==> src/rtl/capture_sequencer_pkg.sv <==
// Shared definitions for the capture sequencer: FSM state encodings and transmitter flag layout.
package capture_sequencer_pkg;

    localparam logic [2:0] StIdle     = 3'd0;
    localparam logic [2:0] StPretrig  = 3'd1;
    localparam logic [2:0] StPosttrig = 3'd2;
    localparam logic [2:0] StStartTx  = 3'd3;
    localparam logic [2:0] StWaitTx   = 3'd4;

    localparam int unsigned TX_FLAGS_WIDTH = 16;
    localparam int unsigned FLAG_FULL      = 0;
    localparam int unsigned FLAG_TRIGGERED = 1;

endpackage

==> src/rtl/capture_sequencer_if.sv <==
// Sample-RAM write port and DataTransmitter handshake between the sequencer and its consumers.
interface capture_sequencer_if #(
    parameter int unsigned ADDR_WIDTH = 13,
    parameter int unsigned DATA_WIDTH = 8
);
    import capture_sequencer_pkg::*;

    logic                      mem_write_en;
    logic [ADDR_WIDTH-1:0]     mem_write_address;
    logic [DATA_WIDTH-1:0]     mem_write_data;
    logic                      tx_run;
    logic [TX_FLAGS_WIDTH-1:0] tx_flags;
    logic [ADDR_WIDTH-1:0]     tx_last_sample_address;
    logic                      tx_finished;

    modport master (
        output mem_write_en,
        output mem_write_address,
        output mem_write_data,
        output tx_run,
        output tx_flags,
        output tx_last_sample_address,
        input  tx_finished
    );

    modport slave (
        input  mem_write_en,
        input  mem_write_address,
        input  mem_write_data,
        input  tx_run,
        input  tx_flags,
        input  tx_last_sample_address,
        output tx_finished
    );

endinterface

==> src/rtl/capture_address_counter.sv <==
// Circular sample-RAM write pointer with clear, increment and a sticky wrap (buffer full) flag.
module capture_address_counter #(
    parameter int unsigned WIDTH = 13
) (
    input  logic             clock,
    input  logic             reset,
    input  logic             clear,
    input  logic             increment,
    output logic [WIDTH-1:0] value,
    output logic             wrapped
);

    logic [WIDTH-1:0] value_q;
    logic             wrapped_q;

    always_ff @(posedge clock) begin
        if (reset || clear) begin
            value_q   <= '0;
            wrapped_q <= 1'b0;
        end else if (increment) begin
            value_q <= value_q + WIDTH'(1);
            if (value_q == '1) begin
                wrapped_q <= 1'b1;
            end
        end
    end

    assign value   = value_q;
    assign wrapped = wrapped_q;

endmodule

==> src/rtl/capture_sequencer.sv <==
// Sequences one logic-analyser capture: arm, circular sample storage, trigger, post-trigger
// countdown, then a single DataTransmitter run and completion handshake.
module capture_sequencer
    import capture_sequencer_pkg::*;
#(
    parameter int unsigned ADDR_WIDTH = 13,
    parameter int unsigned DATA_WIDTH = 8
) (
    input  logic                  clock,
    input  logic                  reset,
    input  logic                  arm,
    input  logic                  abort,
    input  logic                  trigger,
    input  logic                  sample_valid,
    input  logic [DATA_WIDTH-1:0] sample_data,
    input  logic [ADDR_WIDTH-1:0] post_trigger_count,
    capture_sequencer_if.master   bus,
    output logic                  busy,
    output logic                  done
);

    logic [2:0]                state_q, state_d;
    logic [ADDR_WIDTH-1:0]     count_q;
    logic [ADDR_WIDTH-1:0]     remaining_q, remaining_d;
    logic [ADDR_WIDTH-1:0]     last_q, last_d;
    logic                      flags_live_q, flags_live_d;
    logic                      done_q;
    logic                      wr_en_q;
    logic [ADDR_WIDTH-1:0]     wr_addr_q;
    logic [DATA_WIDTH-1:0]     wr_data_q;
    logic [ADDR_WIDTH-1:0]     pointer;
    logic                      full;
    logic                      start;
    logic                      store;
    logic [TX_FLAGS_WIDTH-1:0] flags;

    assign start = (state_q == StIdle) && arm;
    assign store = ((state_q == StPretrig) || (state_q == StPosttrig)) && sample_valid;

    capture_address_counter #(
        .WIDTH(ADDR_WIDTH)
    ) u_address_counter (
        .clock    (clock),
        .reset    (reset),
        .clear    (start),
        .increment(store),
        .value    (pointer),
        .wrapped  (full)
    );

    always_comb begin
        state_d      = state_q;
        remaining_d  = remaining_q;
        last_d       = last_q;
        flags_live_d = flags_live_q;
        unique case (state_q)
            StIdle: begin
                if (arm) begin
                    state_d      = StPretrig;
                    last_d       = '0;
                    flags_live_d = 1'b0;
                end
            end
            StPretrig: begin
                if (abort) begin
                    state_d = StIdle;
                end else if (sample_valid && trigger) begin
                    if (count_q == '0) begin
                        last_d       = pointer;
                        flags_live_d = 1'b1;
                        state_d      = StStartTx;
                    end else begin
                        remaining_d = count_q;
                        state_d     = StPosttrig;
                    end
                end
            end
            StPosttrig: begin
                if (abort) begin
                    state_d = StIdle;
                end else if (sample_valid) begin
                    remaining_d = remaining_q - ADDR_WIDTH'(1);
                    if (remaining_q == ADDR_WIDTH'(1)) begin
                        last_d       = pointer;
                        flags_live_d = 1'b1;
                        state_d      = StStartTx;
                    end
                end
            end
            StStartTx: state_d = StWaitTx;
            StWaitTx: begin
                if (bus.tx_finished) begin
                    state_d = StIdle;
                end
            end
            default: state_d = StIdle;
        endcase
    end

    always_ff @(posedge clock) begin
        if (reset) begin
            state_q      <= StIdle;
            count_q      <= '0;
            remaining_q  <= '0;
            last_q       <= '0;
            flags_live_q <= 1'b0;
            done_q       <= 1'b0;
        end else begin
            state_q      <= state_d;
            remaining_q  <= remaining_d;
            last_q       <= last_d;
            flags_live_q <= flags_live_d;
            done_q       <= (state_q == StWaitTx) && bus.tx_finished;
            if (start) begin
                count_q <= post_trigger_count;
            end
        end
    end

    // Write path runs one cycle behind the sample strobe and completes even across an abort.
    always_ff @(posedge clock) begin
        if (reset) begin
            wr_en_q   <= 1'b0;
            wr_addr_q <= '0;
            wr_data_q <= '0;
        end else begin
            wr_en_q <= store;
            if (store) begin
                wr_addr_q <= pointer;
                wr_data_q <= sample_data;
            end
        end
    end

    // Flags only become visible once the capture has committed to a transmit.
    always_comb begin
        flags                 = '0;
        flags[FLAG_TRIGGERED] = flags_live_q;
        flags[FLAG_FULL]      = flags_live_q & full;
    end

    assign bus.mem_write_en           = wr_en_q;
    assign bus.mem_write_address      = wr_addr_q;
    assign bus.mem_write_data         = wr_data_q;
    assign bus.tx_run                 = (state_q == StStartTx);
    assign bus.tx_flags               = flags;
    assign bus.tx_last_sample_address = last_q;
    assign busy                       = (state_q != StIdle);
    assign done                       = done_q;

endmodule

==> src/flat_wrapper.sv <==
// flat-port wrapper written by rule: the top's interface ports become plain ports
module capture_sequencer_flat import capture_sequencer_pkg::*;
#(
    parameter int unsigned ADDR_WIDTH = 13,
    parameter int unsigned DATA_WIDTH = 8
)
  (clock, reset, arm, abort, trigger, sample_valid, sample_data, post_trigger_count, busy, done, bus_mem_write_en, bus_mem_write_address, bus_mem_write_data, bus_tx_run, bus_tx_flags, bus_tx_last_sample_address, bus_tx_finished);
  capture_sequencer_if #(.ADDR_WIDTH(ADDR_WIDTH), .DATA_WIDTH(DATA_WIDTH)) bus_i ();
  input  logic clock;
  input  logic reset;
  input  logic arm;
  input  logic abort;
  input  logic trigger;
  input  logic sample_valid;
  input  logic [DATA_WIDTH-1:0] sample_data;
  input  logic [ADDR_WIDTH-1:0] post_trigger_count;
  output logic busy;
  output logic done;
  output wire logic [$bits(bus_i.mem_write_en)-1:0] bus_mem_write_en;
  output wire logic [$bits(bus_i.mem_write_address)-1:0] bus_mem_write_address;
  output wire logic [$bits(bus_i.mem_write_data)-1:0] bus_mem_write_data;
  output wire logic [$bits(bus_i.tx_run)-1:0] bus_tx_run;
  output wire logic [$bits(bus_i.tx_flags)-1:0] bus_tx_flags;
  output wire logic [$bits(bus_i.tx_last_sample_address)-1:0] bus_tx_last_sample_address;
  input wire logic [$bits(bus_i.tx_finished)-1:0] bus_tx_finished;
  assign bus_mem_write_en = bus_i.mem_write_en;
  assign bus_mem_write_address = bus_i.mem_write_address;
  assign bus_mem_write_data = bus_i.mem_write_data;
  assign bus_tx_run = bus_i.tx_run;
  assign bus_tx_flags = bus_i.tx_flags;
  assign bus_tx_last_sample_address = bus_i.tx_last_sample_address;
  assign bus_i.tx_finished = bus_tx_finished;
  capture_sequencer #(.ADDR_WIDTH(ADDR_WIDTH), .DATA_WIDTH(DATA_WIDTH)) u_core (.clock(clock), .reset(reset), .arm(arm), .abort(abort), .trigger(trigger), .sample_valid(sample_valid), .sample_data(sample_data), .post_trigger_count(post_trigger_count), .bus(bus_i), .busy(busy), .done(done));
endmodule
==> config.mk <==
export PLATFORM = asap7
export DESIGN_NAME = capture_sequencer_flat
export DESIGN_NICKNAME = d
export VERILOG_FILES = /design/src/rtl/capture_sequencer_pkg.sv /design/src/rtl/capture_sequencer_if.sv /design/src/rtl/capture_address_counter.sv /design/src/rtl/capture_sequencer.sv /design/src/flat_wrapper.sv
export SDC_FILE = /design/constraint.sdc
export NUM_CORES = 1
export LEC_CHECK = 0
export ABC_CLOCK_PERIOD_IN_PS = 240
export BUFFER_PORTS_ARGS = -buffer_cell BUFx3_ASAP7_75t_R
export CAP_MARGIN = 20
export CORE_MARGIN = 1.2
export CORE_UTILIZATION = 31
export CORNER = BC
export CTS_CLUSTER_SIZE = 8
export DETAILED_ROUTE_END_ITERATION = 7
export SKIP_CTS_REPAIR_TIMING = 1
export SYNTH_ARGS = -nofsm -noshare
export SYNTH_HDL_FRONTEND = slang
export SYNTH_SLANG_ARGS = --single-unit
==> constraint.sdc <==
# times in ps, capacitances in fF
create_clock -name clock -period 240 [get_ports clock]
set_input_delay 12 -clock clock [delete_from_list [all_inputs] [get_ports clock]]
set_output_delay 12 -clock clock [all_outputs]
set_load 2 [all_outputs]
==> Word-level counts from Yosys, hierarchy flattened <==
Cells that the tools add are included.
{ "word_totals": {"register_bits": 80, "input_bits": 28, "output_inout_bits": 54, "word_cells": 78} }
{ "classes": {"add_sub_neg": 2, "eq_ne": 18, "muxes": 31, "bitwise": 1, "reduce_logical": 15} }
{ "ops": {"columns": ["operator", "n"], "rows": [
  ["2-to-1 mux 13 bit", 12],
  ["one-hot mux 13 bit (3 select lines)", 1],
  ["one-hot mux 13 bit (2 select lines)", 1],
  ["2-to-1 mux 3 bit", 7],
  ["inequality test 2 bit, second input constant", 9],
  ["one-hot mux 3 bit (5 select lines)", 1],
  ["adder 13 x 1 -> 13 bit, second input constant", 1],
  ["== test 13 x 1 -> 1 bit, second input constant", 1],
  ["== test 13 bit, second input constant", 1],
  ["zero test 13 bit", 1],
  ["subtractor 13 x 1 -> 13 bit, second input constant", 1],
  ["inequality test 3 bit, second input constant", 3],
  ["2-to-1 mux 1 bit", 8],
  ["AND reduction 8 bit", 1],
  ["== test 3 x 2 -> 1 bit, second input constant", 2],
  ["AND reduction 6 bit", 1],
  ["nonzero test 3 bit", 2],
  ["AND reduction 5 bit", 1],
  ["logical AND 1 bit", 4],
  ["== test 3 x 1 -> 1 bit, second input constant", 1],
  ["== test 3 bit, second input constant", 1],
  ["zero test 3 bit", 1],
  ["one-hot mux 1 bit (3 select lines)", 1],
  ["logical OR 1 bit", 2],
  ["3 further kinds", 3]
]} }

==> Depth between registers and ports, before layout <==
Gate-level depths: netlist of run 1.
{ "depth": {"ltp_word": 5, "mapped_depth": 8, "mapped_depth_nobuf": 6} }

==> Hierarchy <==
From an unflattened synthesis of run 1, not the netlist that was laid out.
{ "unflattened": {"hier_cells": 482, "area_unflattened_um2": 60.449} }
{ "by_module_without_submodules": {"columns": ["mod", "instances", "cells_per_inst", "area_each_um2", "seq_area_each_um2"], "rows": [
  ["capture_sequencer", 1, 406, 50.782, 19.246],
  ["capture_address_counter", 1, 76, 9.667, 4.082]
]} }

==> Worst setup path after synthesis of run 1 <==
OpenSTA, ideal clock, no wires.
{ "synth_timing": {"path_kind": "reg-to-reg", "startpoint": "register u_core.u_address_counter.value_q[5], in the netlist u_core.u_address_counter.value[5]", "endpoint": "register u_core.u_address_counter.value_q[12], in the netlist u_core.u_address_counter.value[12]", "setup_ps": 14.9, "arrival_ps": 214.4, "t_required_ps": 225.1, "slack_ps": 10.7, "path_stages_with_launch": 7, "n_path_buf": 0, "synth_period_minus_slack_ps": 229.3, "path_cell_list": "DFFHQNx1 > OR3x1 > OR3x1 > OR5x1 > OR3x1 > XOR2x2 > AND2x4"} }
{ "synth_between": {"elab_chain_len": 1} }
{ "synth_lines": {"columns": ["element", "line_no", "rtl"], "rows": [
  ["start, declared", "capture_address_counter.sv:13", "logic [WIDTH-1:0] value_q;"],
  ["start signal, assigned", "capture_address_counter.sv:21", "value_q <= value_q + WIDTH'(1);"],
  ["adder 13 x 1 -> 13 bit", "capture_address_counter.sv:21", null]
]} }
Every way passes these cells.
A chain may end at the register's enable or synchronous reset.

==> Worst setup path after layout of run 1 <==
{ "layout_timing": {"startpoint": "register u_core.remaining_q[4]", "endpoint": "register u_core.last_q[2], in the netlist u_core.bus.tx_last_sample_address[2]"} }
{ "layout_between": {"elab_chain_len": 3} }
{ "layout_lines": {"columns": ["element", "line_no", "rtl"], "rows": [
  ["start, declared", "capture_sequencer.sv:24", "logic [ADDR_WIDTH-1:0] remaining_q, remaining_d;"],
  ["start signal, assigned", "capture_sequencer.sv:110", "remaining_q <= remaining_d;"],
  ["== test 13 x 1 -> 1 bit", "capture_sequencer.sv:83", "if (remaining_q == ADDR_WIDTH'(1)) begin"],
  ["inequality test 2 bit (no line)", null, null],
  ["AND reduction 8 bit (no line)", null, null],
  ["end signal, assigned", "capture_sequencer.sv:111", "last_q <= last_d;"],
  ["end, declared", "capture_sequencer.sv:25", "logic [ADDR_WIDTH-1:0] last_q, last_d;"]
]} }
Every way passes these cells.

==> key figures, run 1 <==
Timing
  • # setup viols final: 0
  • Slew Viols, Final: 0
  • Worst slew pin tran: 76.5 ps
  • Setup tns final: 0 ps
  • Min Clock Period, post-route: between 200 and 250 ps
  • Final Hold Vio Count: 0
  • Peak Freq: 4.50 GHz
  • Final Cycle Share: 0.925
  • Fin Hold WS: between 2 and 3 ps
  • Post-Route Skew: 3.67 ps
  • Rel. slew slack: 0.761
  • RSZ-0062 raised after global routing: false

Floorplan
  • Die area: 254 µm²
  • Rows: 49
  • Initial core utilization: 0.318
  • Core Area: 179 µm²
  • Die X: 15.9 µm
  • Io pins: 82
  • Chip height: 15.9 µm

Clock tree
  • Reg clk slew, reported paths: 20 ps
  • Clock Latency Late Sink: approximately 48 ps
  • H-tree Lvls: 3
  • Bufs on Longest Clock Path: 2
  • CTS Sinks: 80
  • CTS tree: done
  • CTS root buffer: BUFx4
  • Num CTS Buffers: 9

Routing
  • Routed vias: 4154
  • Detailed-router iteration count before antenna repair: 4
  • DRT Wirelength: about 1.2 mm
  • Drt wl/cell: about 1.8 µm
  • Iter 0 DRT Violations: 86
  • # DRC: 0
  • Antenna Nets Post-Route: 0
  • Via density: 6.36

Final layout
  • Most frequent cells in the layout: 90 x BUFx3, 80 x DFFHQNx1, 54 x INVx1
  • Ratio of cells with drive above 1 in the final layout: 0.416
  • Design Area, Final: 70.0 µm²
  • ANT cells: 0
  • Most common cell after layout, fill and taps aside: BUFx3
  • Final nets: 579
  • Area growth, synth to finish: 23.2%

Setup path
  • Critical Setup Path Class: flip-flop to flip-flop
  • Buf/Inv on CP: 1
  • Start point of the critical path: u_core.remaining_q[4]
  • Worst Setup End Kind: flip-flop
  • Setup slack, reg-to-reg: 18 ps
  • Most used cell, CP: AO21x1
  • CP Data Arrival Time: 270 ps
  • CP Launch Type: flip-flop
  • Worst R2R End: u_core.bus.tx_last_sample_address[2]
  • Slowest-stage cell, CP: DFFHQNx1
  • Delay-heaviest family, CP: simple AND/OR/NAND/NOR gates
  • CP Depth: 7
  • Last element of the critical path: u_core.bus.tx_last_sample_address[2]
  • WP data required: 288 ps
  • R2R Path Start: u_core.remaining_q[4]
  • Crit path largest cell delay: 47 ps
  • Worst reg2reg path depth: 7
  • Largest fanout on the critical path: 11
  • CP cell instances: AND4x1, AND5x1, AO21x1, AND5x2, BUFx3, NOR3x1, AO21x1

Logic synthesis
  • Largest family of logic cells by synthesized area: simple AND/OR/NAND/NOR gates
  • Netlist cell types: 36
  • Sequential share of the synthesized area: 0.410
  • Yosys Warn Count: 1
  • Compound-cell area share of the yosys netlist: 0.215
  • Synthesized area: 56.9 µm²
  • Simple logic cell fraction of the synthesized area: 0.248
  • Mean post-synth cell area: between 0.1 and 0.15 µm²
  • Xor and xnor area share after synthesis: 0.0172
  • Adder-cell share of the synthesized area: 0.00231
  • Cells after Synth: 446
  • Flops & latches, synth: 80

Placement
  • Placed Area: about 65 µm²
  • DP HPWL: between 800 and 900 µm
  • # port buffers: 67
  • Routability cong.: 0.553

Status
  • Status: completed

Worst hold path
  • Hold Path Cell Cnt: 4
  • Worst hold start: bus_tx_finished
  • Worst Hold Class: input pin to flip-flop

Power
  • PwrDens: 27500 mW/mm²
  • Leakage power: 45.7 nW
  • Maximum VDD drop: ~0.0059 V

GRT
  • Gr usage total: 0.0569
  • Number of global-route vias before repair: 3714
  • Grt ovf: 0
  • First-pass GRT wire length: 1.84 mm
  • Largest net degree at the start of global routing: 28

Job
  • Max Cap Viol: 0
## per-layer routing
layer | GRT usage | wire (µm) | share of wire
M7 | 0 | 0 | 0
M6 | 0 | 0 | 0
M5 | 0.0214 | 54 | 0.046
M4 | 0.0239 | 97 | 0.082
M3 | 0.0979 | 499 | 0.42
M2 | 0.137 | 526 | 0.45
## cell type report
cell class / count / area [µm²]
clock buffer: 14 / 2.58
inverter: 55 / 2.42
clock inverter: 1 / 0.0729
multi-input combinational: 263 / 27.4
fill: 868 / 109
tie: 14 / 0.612
timing repair buffer: 128 / 10.7
sequential: 80 / 23.3
tap: 98 / 2.86
## registers in the layout, summed over array words and instances (netlist names)
name / count
u_core.u_address_counter.value: 13
u_core.done: 1
u_core.bus.mem_write_en: 1
u_core.bus.mem_write_address: 13
u_core.remaining_q: 13
u_core.u_address_counter.wrapped: 1
u_core.state_q: 3
u_core.bus.mem_write_data: 8
u_core.count_q: 13
u_core.bus.tx_last_sample_address: 13
u_core.flags_live_q: 1
## cells by family (layout without fill, tap and decap cells)
kind of cell / count (synthesis) / count (layout)
xor gates and xnor gates: 6 / 6
DFF: 80 / 80
adders and majority gates: 1 / 1
and+or+nand+nor: 143 / 143
other: 1 / 14
buffers and inverters: 102 / 198
AOI/OAI and AO/OA: 113 / 113
## synth_stat cells (all sizes together)
master	instances	share of area
OR2	4	0.0062
AOI21	3	0.0062
AO32	4	0.0082
AND4	8	0.014
TIELO	1	0.00077
OR3	19	0.029
OAI22	1	0.0026
AND2	15	0.024
NOR3	13	0.037
AO21	31	0.048
OA21	19	0.034
AOI221	1	0.0036
AO221	2	0.0051
DFFHQN	80	0.41
OR4	2	0.0036
OAI21	10	0.021
NOR2	27	0.042
NAND2	33	0.052
OA211	40	0.082
INV	55	0.043
OR5	2	0.0041
AO22	1	0.0023
MAJ	1	0.0023
XNOR2	1	0.0031
AND5	4	0.011
BUF	47	0.064
AND3	16	0.025
AOI211	1	0.0031
XOR2	5	0.014
## worst register-to-register path, delay by kind of cell (launching register included)
family	cells	stage delay, ps
flip-flops	1	47
buffers and inverters	1	24
AO/OA/AOI/OAI	2	38
AND/OR/NAND/NOR	4	112
## worst min path at each step
stage | to | slack (ps)
2_1_floorplan | u_core.done | 18
3_3_place_gp | u_core.done | 31
3_5_place_dp | u_core.done | 31
4_1_cts | u_core.done | -24
5_1_grt | u_core.done | 0.2
6_report | u_core.done | 3
## per-stage QoR
step	power [mW]	cells	utilization	setup slack [ps]
finish	1.93	653	0.392	18.0
global route	1.99	653	0.392	12.9
CTS	1.92	616	0.377	19.1
detailed placement	1.46	601	0.362	15.4
global placement	1.45	601	0.362	18.7
floorplan	1.33	459	-	10.7
## report_power, final
| group | internal, mW | switching (mW) |
|---|---|---|
| sequential | 0.641 | 0.0491 |
| combinational | 0.352 | 0.406 |
| clock | 0.295 | 0.183 |
| total | 1.29 | 0.638 |
No activity file was read; power rests on OpenSTA's default activity.
==> inputs of run 2 (changes only) <==
--- a/config.mk
+++ b/config.mk
@@ -8,7 +8,6 @@
 export ABC_CLOCK_PERIOD_IN_PS = 240
 export BUFFER_PORTS_ARGS = -buffer_cell BUFx3_ASAP7_75t_R
 export CAP_MARGIN = 20
-export CORE_MARGIN = 1.2
 export CORE_UTILIZATION = 31
 export CORNER = BC
 export CTS_CLUSTER_SIZE = 8
==> run 2 against run 1 <==
Worst setup slack worse by 1.1 ps. Power is 5.2% lower. Via count hardly changed. Critical path depth stayed put. Design area is 0.92% lower. Clock power is 22% lower. Hold slack better by 0.47 ps. Count of clock-buffer cells in the layout is 2 lower. Sequential cell count stayed put. Cell count stayed put. Die area is 5.0% lower.
==> key figures, run 2 (synthesized netlist as in run 1, its figures left out) <==
Floorplan
  • Die X: 15.5 µm (-2.5%)
  • Initial core utilization: 0.318 (unchanged)
  • Core Area: 179 µm² (unchanged)
  • Chip height: 15.5 µm (-2.5%)
  • Die area: 242 µm² (-5.0%)
  • Rows: 49 (unchanged)
  • Io pins: 82 (unchanged)

Clock tree
  • CTS tree: done
  • Clock Latency Late Sink: 48 ps (about the same)
  • CTS root buffer: BUFx4
  • Num CTS Buffers: 9 (unchanged)
  • H-tree Lvls: 3 (unchanged)
  • CTS Sinks: 80 (unchanged)
  • Reg clk slew, reported paths: 19 ps (about the same)
  • Bufs on Longest Clock Path: 2 (unchanged)

Routing
  • Antenna Nets Post-Route: 0 (unchanged)
  • # DRC: 0 (unchanged)
  • DRT Wirelength: 1.16 mm (-2.0%)
  • Drt wl/cell: 1.77 µm (-2.0%)
  • Iter 0 DRT Violations: 93 (+8.1%)
  • Routed vias: 4153 (-0.024%)
  • Detailed-router iteration count before antenna repair: 4 (unchanged)
  • Via density: 6.36 (about the same)

Placement
  • Post-placement setup slack: 15.6 ps (+0.253 ps)
  • # port buffers: 67 (unchanged)
  • DP HPWL: 850 µm (-1.8%)
  • Routability cong.: 0.538 (-2.7%)
  • Placed insts: 601 (unchanged)

Setup path
  • Critical Setup Path Class: flip-flop to flip-flop
  • Largest fanout on the critical path: 18 (+7)
  • WP data required: 286 ps (about the same)
  • Worst Setup End Kind: flip-flop
  • CP Data Arrival Time: 269 ps (about the same)
  • CP Launch Type: flip-flop

Timing
  • Peak Freq: 4.48 GHz (-0.49%)
  • Fin Hold WS: 3.26 ps (+0.465 ps)
  • Worst Setup Slack, final: 16.9 ps (-1.10 ps)
  • Final Cycle Share: 0.930 (+0.00459)
  • Rel. slew slack: 0.680 (-0.0811)
  • Final Hold Vio Count: 0 (unchanged)
  • # setup viols final: 0 (unchanged)
  • Min Clock Period, post-route: 223 ps (+1.10 ps)
  • Worst slew pin tran: 102 ps (+25.9 ps)
  • Slew Viols, Final: 0 (unchanged)
  • Post-Route Skew: 3.04 ps (-0.627 ps)
  • RSZ-0062 raised after global routing: false
  • Setup tns final: 0 ps (unchanged)

Final layout
  • Util after Layout: 0.388 (-0.00359)
  • Area growth, synth to finish: 22.0%
  • Most common cell after layout, fill and taps aside: BUFx3
  • Most frequent cells in the layout: 89 x BUFx3, 80 x DFFHQNx1, 54 x INVx1
  • ANT cells: 0 (unchanged)
  • Ratio of cells with drive above 1 in the final layout: 0.416 (unchanged)
  • Final nets: 579 (unchanged)
  • Fillers: 907 (+4.5%)
  • Final non-filler cell total: 653 (unchanged)

GRT
  • Gr usage total: 0.0580 (+0.00113)
  • Number of global-route vias before repair: 3741 (+0.73%)
  • Grt ovf: 0 (unchanged)
  • Largest net degree at the start of global routing: 32 (+14%)
  • First-pass GRT wire length: 1.82 mm (-1.1%)

Power
  • Leakage power: 45.0 nW (-1.5%)
  • Maximum VDD drop: 0.00599 V (+1.3%)
  • PwrDens: 26300 mW/mm² (-4.3%)

Job
  • Max Cap Viol: 0 (unchanged)

Worst hold path
  • Worst Hold Class: input pin to flip-flop

Status
  • Status: completed
## run 2: final cells by class
type,count,area [µm²],area share
multi-input cells,263,27.4,0.395
inverters,55,2.42,0.0349
tie cells,14,0.612,0.00883
clock inverters,3,0.248,0.00357
clock buffers,12,1.71,0.0246
flip-flops and latches,80,23.3,0.336
repair buffers,128,10.8,0.155
well taps,98,2.86,0.0412
## run 2: path summary, 6_finish.rpt
kind,from,slack (ps),to,depth (start not counted)
min,bus_tx_finished,3,u_core.done,4
min reg2reg,u_core.u_address_counter.wrapped,48,u_core.u_address_counter.wrapped,2
max reg2reg,u_core.remaining_q[6],17,u_core.bus.tx_last_sample_address[8],7
max,u_core.remaining_q[6],17,u_core.bus.tx_last_sample_address[8],7
## run 2: routing by layer
| metal | global-route usage | routed length [µm] | up-vias |
|---|---|---|---|
| M1 | - | - | 1688 |
| M2 | 0.139 | 498 | 2199 |
| M3 | 0.103 | 513 | 214 |
| M4 | 0.0197 | 91 | 52 |
| M5 | 0.0237 | 52 | 0 |
| M6 | 0 | 0 | 0 |
| M7 | 0 | 0 | - |
## run 2: per-stage QoR
stage          power, mW  instance area [µm²]
2_1_floorplan       1.33                 57.4
3_3_place_gp        1.46                 64.7
3_5_place_dp        1.46                 64.7
4_1_cts             1.82                 66.7
5_1_grt             1.89                 69.4
6_report            1.83                 69.4
## run 2: worst max-delay path, cell delays in order (launching register included)
cell and delay, ps:
DFFHQNx1 47, AND4x1 27, AND5x1 37, AO21x1 19
AND5x2 31, BUFx6f 20, NOR3x1 16, AO21x1 18
## run 2: report_power, final
part	switching, mW	internal (mW)	leakage, nW	total (mW)
clock network	0.182	0.190	1.64	0.373
logic	0.406	0.358	30.2	0.764
registers	0.0495	0.641	13.1	0.691
==> inputs of run 3 (changes only) <==
--- a/config.mk
+++ b/config.mk
@@ -8,10 +8,12 @@
 export ABC_CLOCK_PERIOD_IN_PS = 240
 export BUFFER_PORTS_ARGS = -buffer_cell BUFx3_ASAP7_75t_R
 export CAP_MARGIN = 20
+export CORE_MARGIN = 3
 export CORE_UTILIZATION = 31
 export CORNER = BC
 export CTS_CLUSTER_SIZE = 8
 export DETAILED_ROUTE_END_ITERATION = 7
+export GPL_TIMING_DRIVEN = 0
 export SKIP_CTS_REPAIR_TIMING = 1
 export SYNTH_ARGS = -nofsm -noshare
 export SYNTH_HDL_FRONTEND = slang
==> run 3 against run 2 <==
Sequential power decreased by 0.6%. Worst setup slack got worse by 11 ps. Critical endpoint is now u_core.u_address_counter.value[12]. Largest power group unchanged. Count of clock-buffer cells in the layout unchanged. Via count increased by 1.9%. Sequential share of layout area decreased by 0.71 points.
==> key figures, run 3 (synthesized netlist as in run 1, its figures left out) <==
Setup path
  • Worst Setup End Kind: flip-flop
  • Largest fanout on the critical path: 6 (-12)
  • CP Launch Type: flip-flop
  • CP Data Arrival Time: 276 ps (+6 ps)
  • Slowest-stage cell, CP: DFFHQNx1
  • Critical Setup Path Class: flip-flop to flip-flop
  • WP data required: 282 ps (-5 ps)
  • Crit path largest cell delay: 44 ps (-3 ps)
  • Delay-heaviest family, CP: simple AND/OR/NAND/NOR gates
  • Buf/Inv on CP: 0 (-1)
  • CP cell instances: XNOR2x1, OR4x2, OR5x1, OR3x1, XOR2x2, AND2x4

Power
  • Leakage power: 45.7 nW (+1.7%)
  • Maximum VDD drop: 0.00458 V (-24%)
  • PwrDens: 26100 mW/mm² (-0.83%)

GRT
  • Largest net degree at the start of global routing: 14 (-56%)
  • First-pass GRT wire length: 2.07 mm (+14%)
  • Gr usage total: 0.0431 (-0.0149)
  • Number of global-route vias before repair: 3737 (-0.11%)
  • Grt ovf: 0 (unchanged)

Clock tree
  • Num CTS Buffers: 9 (unchanged)
  • Clock Latency Late Sink: 49 ps (about the same)
  • CTS Sinks: 80 (unchanged)
  • Reg clk slew, reported paths: 19 ps (about the same)
  • Bufs on Longest Clock Path: 2 (unchanged)
  • H-tree Lvls: 3 (unchanged)
  • CTS root buffer: BUFx4
  • CTS tree: done

Timing
  • Setup tns final: 0 ps (unchanged)
  • Post-Route Skew: 3.51 ps (+0.470 ps)
  • Worst slew pin tran: 52.6 ps (-49.8 ps)
  • # setup viols final: 0 (unchanged)
  • Peak Freq: 4.27 GHz (-4.6%)
  • Slew Viols, Final: 0 (unchanged)
  • Min Clock Period, post-route: 234 ps (+10.8 ps)
  • Rel. slew slack: 0.836 (+0.156)
  • Final Hold Vio Count: 0 (unchanged)
  • Final Cycle Share: 0.975 (+0.0450)
  • RSZ-0062 raised after global routing: false

Final layout
  • Final nets: 604 (+4.3%)
  • Final non-filler cell total: 678 (+3.8%)
  • Most common cell after layout, fill and taps aside: BUFx2
  • Area growth, synth to finish: 24.7%
  • Most frequent cells in the layout: 82 x BUFx2, 79 x DFFHQNx1, 70 x BUFx3
  • Util after Layout: 0.397 (+0.00865)
  • Ratio of cells with drive above 1 in the final layout: 0.445 (+0.0286)
  • ANT cells: 0 (unchanged)
  • Design Area, Final: 70.9 µm² (+2.2%)

Routing
  • DRT Wirelength: 1.41 mm (+22%)
  • Via density: 6.24 (-1.9%)
  • Iter 0 DRT Violations: 101 (+8.6%)
  • Routed vias: 4232 (+1.9%)
  • Drt wl/cell: 2.08 µm (+17%)
  • Antenna Nets Post-Route: 0 (unchanged)
  • Detailed-router iteration count before antenna repair: 4 (unchanged)
  • # DRC: 0 (unchanged)

Placement
  • Routability cong.: 0.545 (+1.4%)
  • # port buffers: 65 (-3.0%)
  • DP HPWL: 1.09 mm (+28%)
  • Placed Area: 66.0 µm² (+1.9%)
  • Placed insts: 622 (+3.5%)

Floorplan
  • Die area: 382 µm² (+58%)
  • Chip height: 19.5 µm (+26%)
  • Core Area: 179 µm² (unchanged)
  • Rows: 49 (unchanged)
  • Initial core utilization: 0.318 (unchanged)
  • Io pins: 82 (unchanged)
  • Die X: 19.5 µm (+26%)

Job
  • Max Cap Viol: 0 (unchanged)

Worst hold path
  • Worst Hold Class: input pin to flip-flop

Status
  • Status: completed
## run 3: path summary, 6_finish.rpt
check / startpoint / slack [ps] / cells past startpoint / to
min reg2reg: u_core.bus.tx_last_sample_address[11] / 48 / 2 / u_core.bus.tx_last_sample_address[11]
max: u_core.state_q[1] / 6 / 6 / u_core.u_address_counter.value[12]
min: post_trigger_count[8] / 6 / 4 / u_core.count_q[8]
max reg2reg: u_core.state_q[1] / 6 / 6 / u_core.u_address_counter.value[12]
## run 3: final cells by class
| type | count | area, µm² |
|---|---|---|
| fill | 871 | 108 |
| multi-input combinational | 263 | 27.5 |
| sequential | 80 | 23.3 |
| timing repair buffer | 106 | 8.69 |
| buffer | 47 | 3.63 |
| tap | 98 | 2.86 |
| inverter | 55 | 2.42 |
| clock buffer | 12 | 1.66 |
| tie | 14 | 0.612 |
| clock inverter | 3 | 0.262 |
## run 3: per-stage QoR
stage / hold slack [ps] / power, mW / setup slack [ps]
final: 5.78 / 1.85 / 6.06
after global routing: 1.69 / 1.91 / 0.706
after CTS: -24.1 / 1.85 / 2.11
after detailed placement: 31.0 / 1.49 / 0.394
after global placement: 30.5 / 1.48 / 1.33
after floorplan: 17.7 / 1.33 / 10.7
## run 3: worst register-to-register path, stage by stage (launching register included)
cell and delay (ps):
DFFHQNx1 44, XNOR2x1 24, OR4x2 42, OR5x1 44, OR3x1 31, XOR2x2 28
AND2x4 13
## run 3: power by group
| group | internal, mW | switching, mW | leakage, nW |
|---|---|---|---|
| registers | 0.641 | 0.0455 | 13.2 |
| clock network | 0.186 | 0.185 | 1.61 |
| logic | 0.369 | 0.425 | 31.0 |
## run 3: layer usage
layer | vias to the layer above | GRT usage | wire, µm
M3 | 195 | 0.0729 | 591
M7 | - | 0 | 0
M1 | 1738 | - | -
M2 | 2246 | 0.0928 | 573
M6 | 0 | 0 | 0
M5 | 0 | 0.0186 | 79
M4 | 53 | 0.0287 | 162
